--- src/rtl/m68k_bus_cycle_pkg.sv ---
// Shared types for the MC68000 bus-cycle engine: the state encoding, the FC codes
// and the registered state bundle that the two-process FSM carries.
package m68k_bus_pkg;

  typedef enum logic [3:0] {
    IDLE, S0, S1, S2, S3, S4, S5, S6, S7
  } bus_state_e;

  localparam logic [2:0] USER_DATA  = 3'd1;
  localparam logic [2:0] USER_PROG  = 3'd2;
  localparam logic [2:0] SUPER_DATA = 3'd5;
  localparam logic [2:0] SUPER_PROG = 3'd6;
  localparam logic [2:0] IACK       = 3'd7;

  // Every flop of the engine: the visible outputs plus the captured request.
  typedef struct packed {
    bus_state_e  state;
    logic        busy;
    logic        done;
    logic        err;
    logic [15:0] rdata;
    logic [7:0]  waits;
    logic        as_n;
    logic        uds_n;
    logic        lds_n;
    logic        rw;
    logic [2:0]  fc;
    logic [22:0] a;
    logic [15:0] d_out;
    logic        a_oe;
    logic        d_oe;
    logic        cap_rw;
    logic [22:0] cap_addr;
    logic [15:0] cap_wdata;
    logic        cap_uds;
    logic        cap_lds;
    logic [2:0]  cap_fc;
  } cyc_regs_t;

  localparam cyc_regs_t CYC_RST = '{
    state: IDLE, busy: 1'b0, done: 1'b0, err: 1'b0, rdata: 16'h0, waits: 8'h0,
    as_n: 1'b1, uds_n: 1'b1, lds_n: 1'b1, rw: 1'b1, fc: 3'd0, a: 23'h0,
    d_out: 16'h0, a_oe: 1'b0, d_oe: 1'b0, cap_rw: 1'b1, cap_addr: 23'h0,
    cap_wdata: 16'h0, cap_uds: 1'b0, cap_lds: 1'b0, cap_fc: 3'd0
  };

endpackage

--- src/rtl/m68k_bus_cycle_if.sv ---
// Request/response and Amiga-side bus signals of the bus-cycle engine.
// slave = the engine, master = the Pi-side requester plus the synchronizer/bus model.
interface m68k_bus_cycle_if;
  logic        MCCLK_RISING;
  logic        MCCLK_FALLING;
  logic        DTACK_LATCH;
  logic        BERR_N;
  logic        REQ;
  logic        REQ_RW;
  logic [22:0] REQ_ADDR;
  logic [15:0] REQ_WDATA;
  logic        REQ_UDS;
  logic        REQ_LDS;
  logic [2:0]  REQ_FC;
  logic        BUSY;
  logic        DONE;
  logic        ERR;
  logic [15:0] RDATA;
  logic [7:0]  WAITS;
  logic        AS_N;
  logic        UDS_N;
  logic        LDS_N;
  logic        RW;
  logic [2:0]  FC;
  logic [22:0] A;
  logic [15:0] D_OUT;
  logic [15:0] D_IN;
  logic        A_OE;
  logic        D_OE;

  modport slave (
    input  MCCLK_RISING, MCCLK_FALLING, DTACK_LATCH, BERR_N, REQ, REQ_RW, REQ_ADDR,
           REQ_WDATA, REQ_UDS, REQ_LDS, REQ_FC, D_IN,
    output BUSY, DONE, ERR, RDATA, WAITS, AS_N, UDS_N, LDS_N, RW, FC, A, D_OUT, A_OE, D_OE
  );

  modport master (
    output MCCLK_RISING, MCCLK_FALLING, DTACK_LATCH, BERR_N, REQ, REQ_RW, REQ_ADDR,
           REQ_WDATA, REQ_UDS, REQ_LDS, REQ_FC, D_IN,
    input  BUSY, DONE, ERR, RDATA, WAITS, AS_N, UDS_N, LDS_N, RW, FC, A, D_OUT, A_OE, D_OE
  );
endinterface

--- src/rtl/m68k_bus_cycle.sv ---
// One MC68000 read/write bus cycle per request, paced by MCCLK edge strobes (S0-S7).
// `define M68K_BERR_EN makes BERR_N terminate S4 with ERR=1; otherwise BERR_N is ignored.
module m68k_bus_cycle
  import m68k_bus_pkg::*;
#(
  parameter int WAIT_LIMIT = 0
) (
  input  logic SYSCLK,
  input  logic SYSRST_N,
  m68k_bus_cycle_if.slave bus
);

  localparam logic [7:0] WLIM    = 8'(WAIT_LIMIT);
  localparam bit         WLIM_EN = (WAIT_LIMIT != 0);

  cyc_regs_t r, n;
  logic      rise, fall, berr;

  // Both strobes high at once is treated as no event.
  assign rise = bus.MCCLK_RISING & ~bus.MCCLK_FALLING;
  assign fall = bus.MCCLK_FALLING & ~bus.MCCLK_RISING;

`ifdef M68K_BERR_EN
  assign berr = ~bus.BERR_N;
`else
  logic berr_unused;
  assign berr_unused = bus.BERR_N;
  assign berr = 1'b0;
`endif

  always_ff @(negedge SYSCLK or negedge SYSRST_N) begin
    if (!SYSRST_N) r <= CYC_RST;
    else           r <= n;
  end

  always_comb begin
    n      = r;
    n.done = 1'b0;
    case (r.state)
      IDLE: ;
      S0: if (fall) begin
        n.state = S1;
        n.a_oe  = 1'b1;
        n.a     = r.cap_addr;
        n.fc    = r.cap_fc;
        n.rw    = r.cap_rw;
      end
      S1: if (rise) begin
        n.state = S2;
        n.as_n  = 1'b0;
        if (r.cap_rw) begin
          n.uds_n = ~r.cap_uds;
          n.lds_n = ~r.cap_lds;
        end
      end
      S2: if (fall) begin
        n.state = S3;
        if (!r.cap_rw) begin
          n.d_oe  = 1'b1;
          n.d_out = r.cap_wdata;
        end
      end
      S3: if (rise) begin
        n.state = S4;
        if (!r.cap_rw) begin
          n.uds_n = ~r.cap_uds;
          n.lds_n = ~r.cap_lds;
        end
      end
      // Wait states are counted per S4 falling strobe without a qualified DTACK.
      S4: if (fall) begin
        if (berr) begin
          n.state = S5;
          n.err   = 1'b1;
        end else if (bus.DTACK_LATCH) begin
          n.state = S5;
          n.err   = 1'b0;
        end else if (WLIM_EN && r.waits == WLIM) begin
          n.state = S5;
          n.err   = 1'b1;
        end else if (r.waits != 8'hFF) begin
          n.waits = r.waits + 8'd1;
        end
      end
      S5: if (rise) n.state = S6;
      S6: if (fall) begin
        n.state = S7;
        if (r.cap_rw) n.rdata = bus.D_IN;
        n.as_n  = 1'b1;
        n.uds_n = 1'b1;
        n.lds_n = 1'b1;
        n.done  = 1'b1;
      end
      S7: if (rise) begin
        n.state = IDLE;
        n.a_oe  = 1'b0;
        n.d_oe  = 1'b0;
        n.rw    = 1'b1;
        n.busy  = 1'b0;
      end
      default: n = CYC_RST;
    endcase

    // Acceptance from IDLE, or straight out of S7 on the same rising strobe.
    if (rise && bus.REQ && (r.state == IDLE || r.state == S7)) begin
      n.state     = S0;
      n.busy      = 1'b1;
      n.waits     = 8'h0;
      n.cap_rw    = bus.REQ_RW;
      n.cap_addr  = bus.REQ_ADDR;
      n.cap_wdata = bus.REQ_WDATA;
      n.cap_uds   = bus.REQ_UDS;
      n.cap_lds   = bus.REQ_LDS;
      n.cap_fc    = bus.REQ_FC;
    end
  end

  assign bus.BUSY  = r.busy;
  assign bus.DONE  = r.done;
  assign bus.ERR   = r.err;
  assign bus.RDATA = r.rdata;
  assign bus.WAITS = r.waits;
  assign bus.AS_N  = r.as_n;
  assign bus.UDS_N = r.uds_n;
  assign bus.LDS_N = r.lds_n;
  assign bus.RW    = r.rw;
  assign bus.FC    = r.fc;
  assign bus.A     = r.a;
  assign bus.D_OUT = r.d_out;
  assign bus.A_OE  = r.a_oe;
  assign bus.D_OE  = r.d_oe;

endmodule
--- src/flat_wrapper.sv ---
// flat-port wrapper written by rule: the top's interface ports become plain ports
module m68k_bus_cycle_flat import m68k_bus_pkg::*;
#(
  parameter int WAIT_LIMIT = 0
)
  (SYSCLK, SYSRST_N, bus_MCCLK_RISING, bus_MCCLK_FALLING, bus_DTACK_LATCH, bus_BERR_N, bus_REQ, bus_REQ_RW, bus_REQ_ADDR, bus_REQ_WDATA, bus_REQ_UDS, bus_REQ_LDS, bus_REQ_FC, bus_D_IN, bus_BUSY, bus_DONE, bus_ERR, bus_RDATA, bus_WAITS, bus_AS_N, bus_UDS_N, bus_LDS_N, bus_RW, bus_FC, bus_A, bus_D_OUT, bus_A_OE, bus_D_OE);
  m68k_bus_cycle_if bus_i ();
  input  logic SYSCLK;
  input  logic SYSRST_N;
  input wire logic [$bits(bus_i.MCCLK_RISING)-1:0] bus_MCCLK_RISING;
  input wire logic [$bits(bus_i.MCCLK_FALLING)-1:0] bus_MCCLK_FALLING;
  input wire logic [$bits(bus_i.DTACK_LATCH)-1:0] bus_DTACK_LATCH;
  input wire logic [$bits(bus_i.BERR_N)-1:0] bus_BERR_N;
  input wire logic [$bits(bus_i.REQ)-1:0] bus_REQ;
  input wire logic [$bits(bus_i.REQ_RW)-1:0] bus_REQ_RW;
  input wire logic [$bits(bus_i.REQ_ADDR)-1:0] bus_REQ_ADDR;
  input wire logic [$bits(bus_i.REQ_WDATA)-1:0] bus_REQ_WDATA;
  input wire logic [$bits(bus_i.REQ_UDS)-1:0] bus_REQ_UDS;
  input wire logic [$bits(bus_i.REQ_LDS)-1:0] bus_REQ_LDS;
  input wire logic [$bits(bus_i.REQ_FC)-1:0] bus_REQ_FC;
  input wire logic [$bits(bus_i.D_IN)-1:0] bus_D_IN;
  output wire logic [$bits(bus_i.BUSY)-1:0] bus_BUSY;
  output wire logic [$bits(bus_i.DONE)-1:0] bus_DONE;
  output wire logic [$bits(bus_i.ERR)-1:0] bus_ERR;
  output wire logic [$bits(bus_i.RDATA)-1:0] bus_RDATA;
  output wire logic [$bits(bus_i.WAITS)-1:0] bus_WAITS;
  output wire logic [$bits(bus_i.AS_N)-1:0] bus_AS_N;
  output wire logic [$bits(bus_i.UDS_N)-1:0] bus_UDS_N;
  output wire logic [$bits(bus_i.LDS_N)-1:0] bus_LDS_N;
  output wire logic [$bits(bus_i.RW)-1:0] bus_RW;
  output wire logic [$bits(bus_i.FC)-1:0] bus_FC;
  output wire logic [$bits(bus_i.A)-1:0] bus_A;
  output wire logic [$bits(bus_i.D_OUT)-1:0] bus_D_OUT;
  output wire logic [$bits(bus_i.A_OE)-1:0] bus_A_OE;
  output wire logic [$bits(bus_i.D_OE)-1:0] bus_D_OE;
  assign bus_i.MCCLK_RISING = bus_MCCLK_RISING;
  assign bus_i.MCCLK_FALLING = bus_MCCLK_FALLING;
  assign bus_i.DTACK_LATCH = bus_DTACK_LATCH;
  assign bus_i.BERR_N = bus_BERR_N;
  assign bus_i.REQ = bus_REQ;
  assign bus_i.REQ_RW = bus_REQ_RW;
  assign bus_i.REQ_ADDR = bus_REQ_ADDR;
  assign bus_i.REQ_WDATA = bus_REQ_WDATA;
  assign bus_i.REQ_UDS = bus_REQ_UDS;
  assign bus_i.REQ_LDS = bus_REQ_LDS;
  assign bus_i.REQ_FC = bus_REQ_FC;
  assign bus_i.D_IN = bus_D_IN;
  assign bus_BUSY = bus_i.BUSY;
  assign bus_DONE = bus_i.DONE;
  assign bus_ERR = bus_i.ERR;
  assign bus_RDATA = bus_i.RDATA;
  assign bus_WAITS = bus_i.WAITS;
  assign bus_AS_N = bus_i.AS_N;
  assign bus_UDS_N = bus_i.UDS_N;
  assign bus_LDS_N = bus_i.LDS_N;
  assign bus_RW = bus_i.RW;
  assign bus_FC = bus_i.FC;
  assign bus_A = bus_i.A;
  assign bus_D_OUT = bus_i.D_OUT;
  assign bus_A_OE = bus_i.A_OE;
  assign bus_D_OE = bus_i.D_OE;
  m68k_bus_cycle #(.WAIT_LIMIT(WAIT_LIMIT)) u_core (.SYSCLK(SYSCLK), .SYSRST_N(SYSRST_N), .bus(bus_i));
endmodule
--- config.mk ---
export PLATFORM = asap7
export DESIGN_NAME = m68k_bus_cycle_flat
export DESIGN_NICKNAME = d
export VERILOG_FILES = /design/src/rtl/m68k_bus_cycle_pkg.sv /design/src/rtl/m68k_bus_cycle_if.sv /design/src/rtl/m68k_bus_cycle.sv /design/src/flat_wrapper.sv
export SDC_FILE = /design/constraint.sdc
export NUM_CORES = 1
export LEC_CHECK = 0
export BUFFER_PORTS_ARGS = -buffer_cell BUFx3_ASAP7_75t_R
export CORE_UTILIZATION = 35
export CORNER = BC
export DETAILED_ROUTE_END_ITERATION = 16
export SYNTH_ARGS = -nofsm -noshare
export SYNTH_HDL_FRONTEND = slang
export SYNTH_SLANG_ARGS = --single-unit
--- constraint.sdc ---
# times in ps, capacitances in fF
create_clock -name SYSCLK -period 450 [get_ports SYSCLK]
set_input_delay 45 -clock SYSCLK [delete_from_list [all_inputs] [get_ports SYSCLK]]
set_output_delay 45 -clock SYSCLK [all_outputs]
set_load 10 [all_outputs]
==> results of run 1 <==
## power groups by stage
| stage | logic, mW | clock network [mW] | registers [mW] |
|---|---|---|---|
| detailed placement | 1.14 | 0.0822 | 0.607 |
| global route | 1.18 | 0.800 | 0.611 |
| CTS | 1.14 | 0.759 | 0.603 |
| finish | 1.14 | 0.754 | 0.602 |
| global placement | 1.14 | 0.0822 | 0.607 |
| floorplan | 1.05 | 0.0822 | 0.576 |
## flip-flops by register name, summed over array words and instances (netlist names)
name / flops
u_core.bus.AS_N: 1
u_core.bus.A_OE: 1
u_core.bus.RW: 1
u_core.bus.LDS_N: 1
u_core.bus.UDS_N: 1
u_core.bus.D_OUT: 16
u_core.bus.DONE: 1
u_core.bus.A: 23
u_core.bus.RDATA: 16
u_core.r: 49
u_core.bus.D_OE: 1
u_core.bus.BUSY: 1
u_core.bus.WAITS: 8
u_core.bus.FC: 3
## final timing paths
path	to	cells after the start
setup / recovery	bus_WAITS[0]	2
hold / removal	u_core.bus.A[12]	1
setup reg to reg	u_core.bus.RDATA[14]	6
hold reg to reg	u_core.bus.A[12]	1
max in group asynchronous	u_core.bus.A[18]	2
min in group asynchronous	u_core.bus.WAITS[1]	1
## synthesized netlist by cell type (all sizes together)
cell type	n
INV	130
DFFASRHQN	123
BUF	107
OAI21	51
AO32	46
OR3	38
AND3	27
NOR2	23
OR5	21
OR2	19
OA21	13
AND2	10
NAND2	9
AO21	7
OR4	6
AND4	4
OA211	4
AOI21	3
NAND3	2
NOR3	2
OA31	2
AND5	1
AO211	1
AO221	1
AOI211	1
AOI221	1
AOI22	1
TIEHI	1
TIELO	1
XNOR2	1
XOR2	1
## kinds of logic (layout without fill, tap and decap cells)
| group | Yosys count | in the layout |
|---|---|---|
| xor gates and xnor gates | 2 | 2 |
| and+or+nand+nor | 162 | 162 |
| other | 2 | 124 |
| DFF | 123 | 123 |
| AOI/OAI and AO/OA | 131 | 131 |
| buffers and inverters | 237 | 441 |
## through the flow
stage                     utilization, %  cell area (um^2)  std cells
after floorplan                        -              97.2        779
after global placement              41.4               107        948
after detailed placement            41.4               107        948
after CTS                           46.1               119       1101
after global routing                46.1               119       1101
final                               46.1               119       1101
## area by class of cell
cell class,count,area (um^2),area share (%)
tap,118,3.44,2.90
tie,124,5.42,4.57
timing repair buffer,158,14.2,11.9
clock inverter,130,6.25,5.27
inverter,129,5.66,4.77
multi-input combinational,295,31.2,26.3
sequential,123,46.6,39.3
clock buffer,24,5.82,4.90
## per-layer routing
layer | up-vias | wire [um]
M7 | - | 0
M6 | 0 | 0
M5 | 0 | 101
M4 | 128 | 249
M3 | 488 | 889
M2 | 3612 | 755
M1 | 2637 | -
==> results.md, run 1 <==
- Clock root cell: BUFx4
- Comb power frac: 45.6%
- Clock share of power: 30.3%
- Critical-path top delay cell: DFFASRHQNx1
- Status: complete, no violations
- Yosys top cell area share: 50.7%
- Crit path arrival time: 396 ps
- Buf+Inv Stages, Crit Path: 2
- Most Crowded Layer GR: M2
- FF-to-FF setup slack: 141 ps
- Initial core utilization: 35.7%
- Post-cts resize count: 0
- DRC viols: 0
- Overall Power: 2.49 mW
- Post-CTS setup buffer count: 0
- Seq/Total Area, Yosys: 50.7%
- Die Area: 331 um^2
- Vias/cell: 6.24
- Clock sink count: 123
- Sw power: 1.17 mW
- Share of cells above drive strength 1: 24.9%
- RSZ-0062 raised after global routing: no
- M3 Usage GRT: 13.3%
- CP Cell Sequence: INVx1 -> BUFx3
- Layout fillers: 1,454
- Final hold slack: 37.9 ps
- P_leak: 57.3 nW
- DR pass1 iterations: 3
- Clk buf depth: 2
- Setup TNS Final: 0 ps
- First-pass GRT wire length: 3190 um
- Setup-failing EPs final: 0
- PwrDens: 21,000 nW/um^2
- Cells after Synth: 657
- Final slew viol count: 0
- Vias in the first global route: 6,858
- Largest net degree at the start of global routing: 45
- Area Overhead vs Synth: 29.1%
- Diodes inserted: 0
- Worst r2r src: u_core.r[121]
- Fin worst setup slack: 8.70 ps
- Worst hold start: u_core.bus.A[12]
- Core area: 257 um^2
- Worst-path clk slew: 7 ps
- Post-synth cell types: 38
- H-tree levels: 4
- GPL Wtd Cong: 0.540
- DP HPWL: 1360 um
- Worst clock skew: 4.56 ps
- Post-synthesis simple-gate area fraction: 16.9%
- Worst-Skew Late Latency: 70 ps
- Crit path max fanout: 6
- Flop pwr share: 24.2%
- Worst-margin pin slew: 143 ps
- CTS tree: done
- Xor and xnor area share after synthesis: 0.349%
- Final Hold Viols: 0
- Compound-gate portion of the synthesized area: 16.8%
- M2 Use GR: 16.4%
- Die width: 18.2 um
- Most frequent cells in the layout: INVx1 (251), BUFx3 (152), DFFASRHQNx1 (123), TIEHIx1 (123), OAI21x1 (51)
- Total Routing Usage GR: 7.60%
- Max-Cap Viols: 0
- Critical path class: flip-flop to output pin
- Syn avg cell area: 0.140 um^2
- Post-route ant nets: 0
- Max incr delay on CP: 54 ps
- YS warnings: 1
- Place WS: 1.80 ps
- Num CTS Buffers: 17
- 1st-iter DRT viols: 152
- Post-Syn Area: 91.9 um^2
- Worst path required time: 405 ps
- Post-synthesis register bit count: 123
- Nets: 1,039
- CP endpoint kind: output pin
- Gr ovfl total: 0
- CP Launch Point: u_core.bus.WAITS[0]
- Setup crit start kind: flip-flop
- Synth top area cells: DFFASRHQNx1 (51%), BUFx2 (7.8%), OAI21x1 (6.5%)
- Most area-hungry cell type in the Yosys netlist: DFFASRHQNx1
- Slew margin rel.: 55.2%
- Routed wire length per instance: 1.81 um
- DR vias: 6,865
- I/O Pins: 143
- Worst vdd ir: 6.05 mV
- Hold Path Class: flip-flop to flip-flop
- Buffers on Ports: 140
- Drt total wl: 2000 um
- Switch share: 47.2%
- Row count: 59
- Internal Power: 1.32 mW
- M4 global-route usage: 4.19%
- Commonest non-fill, non-tap cell in the layout: INVx1
- Top cell family by delay on the critical path: flip-flops
- Main combinational cell family by area after synthesis: simple AND/OR/NAND/NOR gates
- Hold_buf cts: 0
- Die height: 18.2 um
- Adder-Cell Fraction of Synth Area: 0%
Power figures use the tool's default switching activity.
==> run 2: changes to the inputs <==
ABC_AREA = 1   (was not set)
clock period = 370 ps   (was 450 ps; I/O delays follow)
==> results.md, run 2 <==
- Post-Syn Area: 108 um^2 (+17%)
- Clk buf depth: 2 (unchanged)
- Routed wire length per instance: 1.70 um (-5.9%)
- Worst path depth: 2 (unchanged)
- Largest net degree at the start of global routing: 56 (+24%)
- Post-synthesis register bit count: 123 (unchanged)
- Top cell family by delay on the critical path: flip-flops
- Critical-path top delay cell: DFFASRHQNx1
- DR vias: 7,439 (+8.4%)
- GPL Wtd Cong: 0.533 (-1.3%)
- Most frequent cells in the layout: INVx1 (159), BUFx3 (129), DFFASRHQNx1 (123), TIEHIx1 (123), NOR2x1 (91)
- Clock sink count: 123 (unchanged)
- Total Routing Usage GR: 7.18% (-0.42 points)
- Die Area: 383 um^2 (+16%)
- Syn avg cell area: 0.141 um^2 (+0.63%)
- Die height: 19.6 um (+7.5%)
- I/O Pins: 143 (unchanged)
- Cells after Synth: 767 (+17%)
- First-pass GRT wire length: 3530 um (+11%)
- Final slew viol count: 0 (unchanged)
- Top FF cell, synth: DFFASRHQNx1
- Worst-margin pin slew: 153 ps (+9.54 ps)
- WL M2: 799 um (+5.8%)
- Gr ovfl total: 0 (unchanged)
- Diodes inserted: 0 (unchanged)
- Post-synth cell types: 36 (-5.3%)
- Slew margin rel.: 52.2% (-3.0 points)
- CP Cell Sequence: INVx2 -> BUFx6f
- Max incr delay on CP: 47 ps (-8 ps)
- Layout fillers: 1,613 (+11%)
- Core area: 302 um^2 (+18%)
- Vias/cell: 5.78 (-7.2%)
- FF-to-FF setup slack: 93 ps (-48 ps)
- Setup crit start kind: flip-flop
- Post-route ant nets: 0 (unchanged)
- Yosys top cell area share: 43.2% (-7.6 points)
- Critical path class: flip-flop to output pin
- Buf+Inv Stages, Crit Path: 2 (unchanged)
- Register area: 46.6 um^2 (unchanged)
- Worst R2R End: u_core.bus.A[13]
- P_leak: 84.9 nW (+48%)
- Fin area: 147 um^2 (+24%)
- Worst path required time: 333 ps (-72 ps)
- Crit path to: bus_WAITS[7]
- Worst r2r src: u_core.r[121]
- Hold Path Class: flip-flop to flip-flop
- RSZ-0062 raised after global routing: yes
- Most area-hungry cell type in the Yosys netlist: DFFASRHQNx1
- Area Overhead vs Synth: 35.8%
- Setup TNS Final: 0 ps (unchanged)
- Most frequent cell after synthesis: DFFASRHQNx1
- Buffers on Ports: 140 (unchanged)
- CP endpoint kind: output pin
- Drt total wl: 2190 um (+9.9%)
- Biggest register: u_core.r
- Vias in the first global route: 7,538 (+9.9%)
- CTS tree: done
- Seq/Total Area, Yosys: 43.2% (-7.6 points)
- Share of cells above drive strength 1: 33.6% (+8.7 points)
- Setup-failing EPs final: 0 (unchanged)
- Nets: 1,213 (+17%)
- 1st-iter DRT viols: 82 (-46%)
- Uppermost layer routed: M5
- YS warnings: 1 (unchanged)
- Num CTS Buffers: 17 (unchanged)
- DRC viols: 0 (unchanged)
- Worst clock skew: 5.39 ps (+0.827 ps)
- Final Hold Viols: 0 (unchanged)
- Synth top area cells: DFFASRHQNx1 (43%), NAND2x2 (7.4%), NOR2x1 (7.4%)
- Crit path max fanout: 2 (-4)
- Commonest non-fill, non-tap cell in the layout: INVx1
- Worst Reg2Reg Path Length in Cells: 6 (unchanged)
- Placed Area: 125 um^2 (+17%)
- DP HPWL: 1540 um (+14%)
- Worst-path clk slew: 9 ps (about the same)
- PwrDens: 23,400 nW/um^2 (+11%)
- CP Launch Point: u_core.bus.WAITS[7]
- Routed M4 length: 207 um (-17%)
- Crit path arrival time: 332 ps (-64 ps)
- Multi-input logic area: 47.6 um^2 (+52%)
- Status: complete, no violations
- Worst vdd ir: 5.73 mV (-5.3%)
- Commonest cells post-synth: DFFASRHQNx1 (123), INVx1 (91), NOR2x1 (91), NAND2x1 (82), BUFx2 (79)
- Initial core utilization: 35.7% (about the same)
- Fraction of registers with async set/reset: 100% (unchanged)
- Max-Cap Viols: 0 (unchanged)
- Clock root cell: BUFx4
- H-tree levels: 4 (unchanged)
- WL M3: 1030 um (+16%)
- DR pass1 iterations: 3 (unchanged)
- Row count: 64 (+8.5%)
- Number of flip-flops in the largest register: 49 (unchanged)
- Die width: 19.6 um (+7.5%)
- Worst-Skew Late Latency: 71 ps (about the same)
==> run 2: layout make-up <==
| cell class | instances | area share, % |
|---|---|---|
| flip-flops and latches | 123 | 31.8 |
| inverters | 98 | 3.66 |
| tie cells | 124 | 3.70 |
| well taps | 128 | 2.55 |
| repair buffers | 219 | 16.8 |
| clock buffers | 19 | 2.89 |
| multi-input cells | 439 | 32.5 |
| clock inverters | 136 | 6.16 |
==> run 2: worst min path at each step <==
stage	startpoint	end	slack, ps	cells after the start
after floorplan	u_core.bus.BUSY	u_core.bus.BUSY	37	1
after global placement	u_core.bus.BUSY	u_core.bus.BUSY	38	1
after detailed placement	u_core.bus.BUSY	u_core.bus.BUSY	39	1
after CTS	u_core.r[44]	u_core.bus.RW	42	1
after global routing	u_core.r[44]	u_core.bus.RW	43	1
final	u_core.r[44]	u_core.bus.RW	42	1
==> run 2: logic make-up after synthesis <==
family          after synthesis  share of synthesized area, %
simple gates                308                          31.1
buf+inv                     203                          12.7
compound gates              130                          12.8
flops                       123                          43.2
other cells                   2                        0.0810
xor+xnor                      1                         0.149
==> run 2: repair_timing <==
item / in CTS / in global routing
hold buffers: 0 / 0
setup buffers: 15 / 28
setup endpoints to repair: 38 / 72
resized for setup: 84 / 111
cloned: 0 / 0
==> run 2: through the flow <==
stage               power (mW)  hold slack [ps]  cells  utilization (%)  worst slack (ps)
global placement          2.43             38.4   1089             41.3             -1.54
floorplan                 2.25             37.1    889                -              8.63
global route              3.57             43.0   1286             48.5             -5.82
detailed placement        2.43             39.4   1089             41.3             -2.09
finish                    3.43             41.8   1286             48.5             0.977
CTS                       3.32             42.0   1258             46.8            0.0670
==> run 2: routing by layer <==
metal  vias to the layer above  GRT usage, %
M3                         371          13.2
M6                           0             0
M2                        3931          14.5
M5                           0          4.29
M4                         171          3.70
M7                           -             0
M1                        2966             -
==> run 2: where the power goes <==
group / internal, mW / switching, mW / total (mW)
Combinational: 0.700 / 1.01 / 1.71
Clock: 0.439 / 0.432 / 0.871
Sequential: 0.705 / 0.142 / 0.847
==> run 3: changes to the inputs <==
clock period = 395 ps   (was 370 ps; I/O delays follow)
==> results.md, run 3 (synthesis results as in run 2) <==
- Status: complete, no violations
- Multi-input logic area: 47.6 um^2 (unchanged)
- Crit path max fanout: 2 (unchanged)
- Routed wire length per instance: 1.73 um (+1.4%)
- Final hold slack: 39.5 ps (-2.34 ps)
- Clock share of power: 26.9% (+1.5 points)
- 1st-iter DRT viols: 107 (+30%)
- Setup crit start kind: flip-flop
- DP Cell Count: 1,088 (-0.092%)
- Worst path depth: 2 (unchanged)
- Post-Layout Cell Count: 1,252 (-2.6%)
- Die Area: 383 um^2 (unchanged)
- Num CTS Buffers: 17 (unchanged)
- DR vias: 7,382 (-0.77%)
- CP Cell Sequence: INVx1 -> BUFx3
- Crit path arrival time: 349 ps (+17 ps)
- Row count: 64 (unchanged)
- Largest net degree at the start of global routing: 56 (unchanged)
- Nets: 1,179 (-2.8%)
- Critical path class: flip-flop to output pin
- Diodes inserted: 0 (unchanged)
- DR pass1 iterations: 4 (+1)
- Clock sink count: 123 (unchanged)
- Vias in the first global route: 7,656 (+1.6%)
- Fin area: 138 um^2 (-5.6%)
- Top cell family by delay on the critical path: buffers and inverters
- P_leak: 73.8 nW (-13%)
- DRC viols: 0 (unchanged)
- Internal Power: 1.58 mW (-14%)
- Layout fillers: 1,616 (+0.19%)
- Post-layout util: 45.8% (-2.7 points)
- Max incr delay on CP: 38 ps (-8 ps)
- DP HPWL: 1550 um (+0.65%)
- PwrDens: 21,700 nW/um^2 (-7.5%)
- Hold Path Class: flip-flop to flip-flop
- Worst-path clk slew: 8 ps (about the same)
- GPL Wtd Cong: 0.529 (-0.77%)
- H-tree levels: 4 (unchanged)
- Final slew viol count: 0 (unchanged)
- Register area: 46.6 um^2 (unchanged)
- Hold_buf cts: 0 (unchanged)
- Critical-path top delay cell: DFFASRHQNx1
- Worst path required time: 356 ps (+22 ps)
- Slew margin rel.: 52.7% (+0.50 points)
- Drt total wl: 2160 um (-1.3%)
- Worst clock skew: 5.26 ps (-0.128 ps)
- Most frequent cells in the layout: INVx1 (207), BUFx3 (168), DFFASRHQNx1 (123), TIEHIx1 (123), NOR2x1 (91)
- Share of cells above drive strength 1: 27.3% (-6.3 points)
- Worst-margin pin slew: 151 ps (-1.61 ps)
- Worst-Skew Late Latency: 71 ps (about the same)
- Buf+Inv Stages, Crit Path: 2 (unchanged)
- Buffers on Ports: 140 (unchanged)
- Sw power: 1.42 mW (-11%)
- Die width: 19.6 um (unchanged)
- Clock root cell: BUFx4
- Final Hold Viols: 0 (unchanged)
- I/O Pins: 143 (unchanged)
- FF-to-FF setup slack: 108 ps (+15 ps)
- Switch share: 47.3% (+1.0 points)
- Placed Area: 124 um^2 (-0.40%)
- Worst Reg2Reg Path Length in Cells: 6 (unchanged)
- CP endpoint kind: output pin
- Commonest non-fill, non-tap cell in the layout: INVx1
- Initial core utilization: 35.7% (unchanged)
- Number of flip-flops in the largest register: 49 (unchanged)
- Setup-failing EPs final: 0 (unchanged)
- Max-Cap Viols: 0 (unchanged)
- Gr ovfl total: 0 (unchanged)
- Biggest register: u_core.r
- Total Routing Usage GR: 7.08% (-0.10 points)
- Post-route ant nets: 0 (unchanged)
- Die height: 19.6 um (unchanged)
- CTS tree: done
- Hold Crit Depth: 1 (unchanged)
- Comb power frac: 46.8% (-3.2 points)
- Worst vdd ir: 4.64 mV (-19%)
- Core area: 302 um^2 (unchanged)
- Clk buf depth: 2 (unchanged)
- Flop pwr share: 26.3% (+1.6 points)
- First-pass GRT wire length: 3500 um (-0.96%)
- Vias/cell: 5.90 (+1.9%)
- Area Overhead vs Synth: 28.2%
[run 3: cell types whose count changed in the layout (fill, tap and decap cells not counted), moves of 3 or more]
| cell | change |
|---|---|
| BUFx6f | -74 |
| INVx1 | +48 |
| INVx2 | -48 |
| BUFx3 | +39 |
| CKINVDCx8 | -3 |
[run 3: path summary, 6_finish.rpt]
kind	to	from
min in group asynchronous	u_core.r[20]	SYSRST_N
max in group asynchronous	u_core.bus.A[21]	SYSRST_N
worst min-delay path	u_core.bus.BUSY	u_core.bus.BUSY
worst max-delay path	bus_A[14]	u_core.bus.A[14]
worst max register to register	u_core.bus.A[11]	u_core.r[120]
worst min register to register	u_core.bus.BUSY	u_core.bus.BUSY
[run 3: layout make-up]
type	instances	area share [%]
tie cells	124	3.92
clock inverters	135	6.14
multi-input cells	439	34.4
flip-flops and latches	123	33.7
repair buffers	185	12.5
inverters	98	3.37
well taps	128	2.70
clock buffers	20	3.23
[run 3: per-stage QoR]
stage	power, mW	TNS, ps	setup WS, ps
floorplan	2.11	0	18.6
global route	3.12	-0.116	-0.116
CTS	3.02	0	0.273
global placement	2.27	0	7.98
finish	3.00	0	6.69
detailed placement	2.27	0	7.56
[run 3: layer usage]
layer	part of all wire [%]	vias up	track usage [%]	wire, um
M7	0	-	0	0
M6	0	0	0	0
M5	7.4	2	4.25	160
M4	11	176	3.81	231
M3	45	427	13.0	978
M2	37	3879	14.2	792
M1	-	2898	-	-
[run 3: what timing repair did]
item | CTS | global route
gates cloned | 0 | 0
resized for setup | 7 | 7
setup buffers | 5 | 5
endpoints found under the setup margin | 8 | 6
[run 3: power by group through the flow]
stage                     Combinational, mW  Clock (mW)  Sequential [mW]
after floorplan                        1.25      0.0936            0.765
after global placement                 1.38      0.0936            0.798
after detailed placement               1.38      0.0936            0.799
after CTS                              1.41       0.819            0.788
after global routing                   1.46       0.865            0.797
final                                  1.40       0.808            0.788
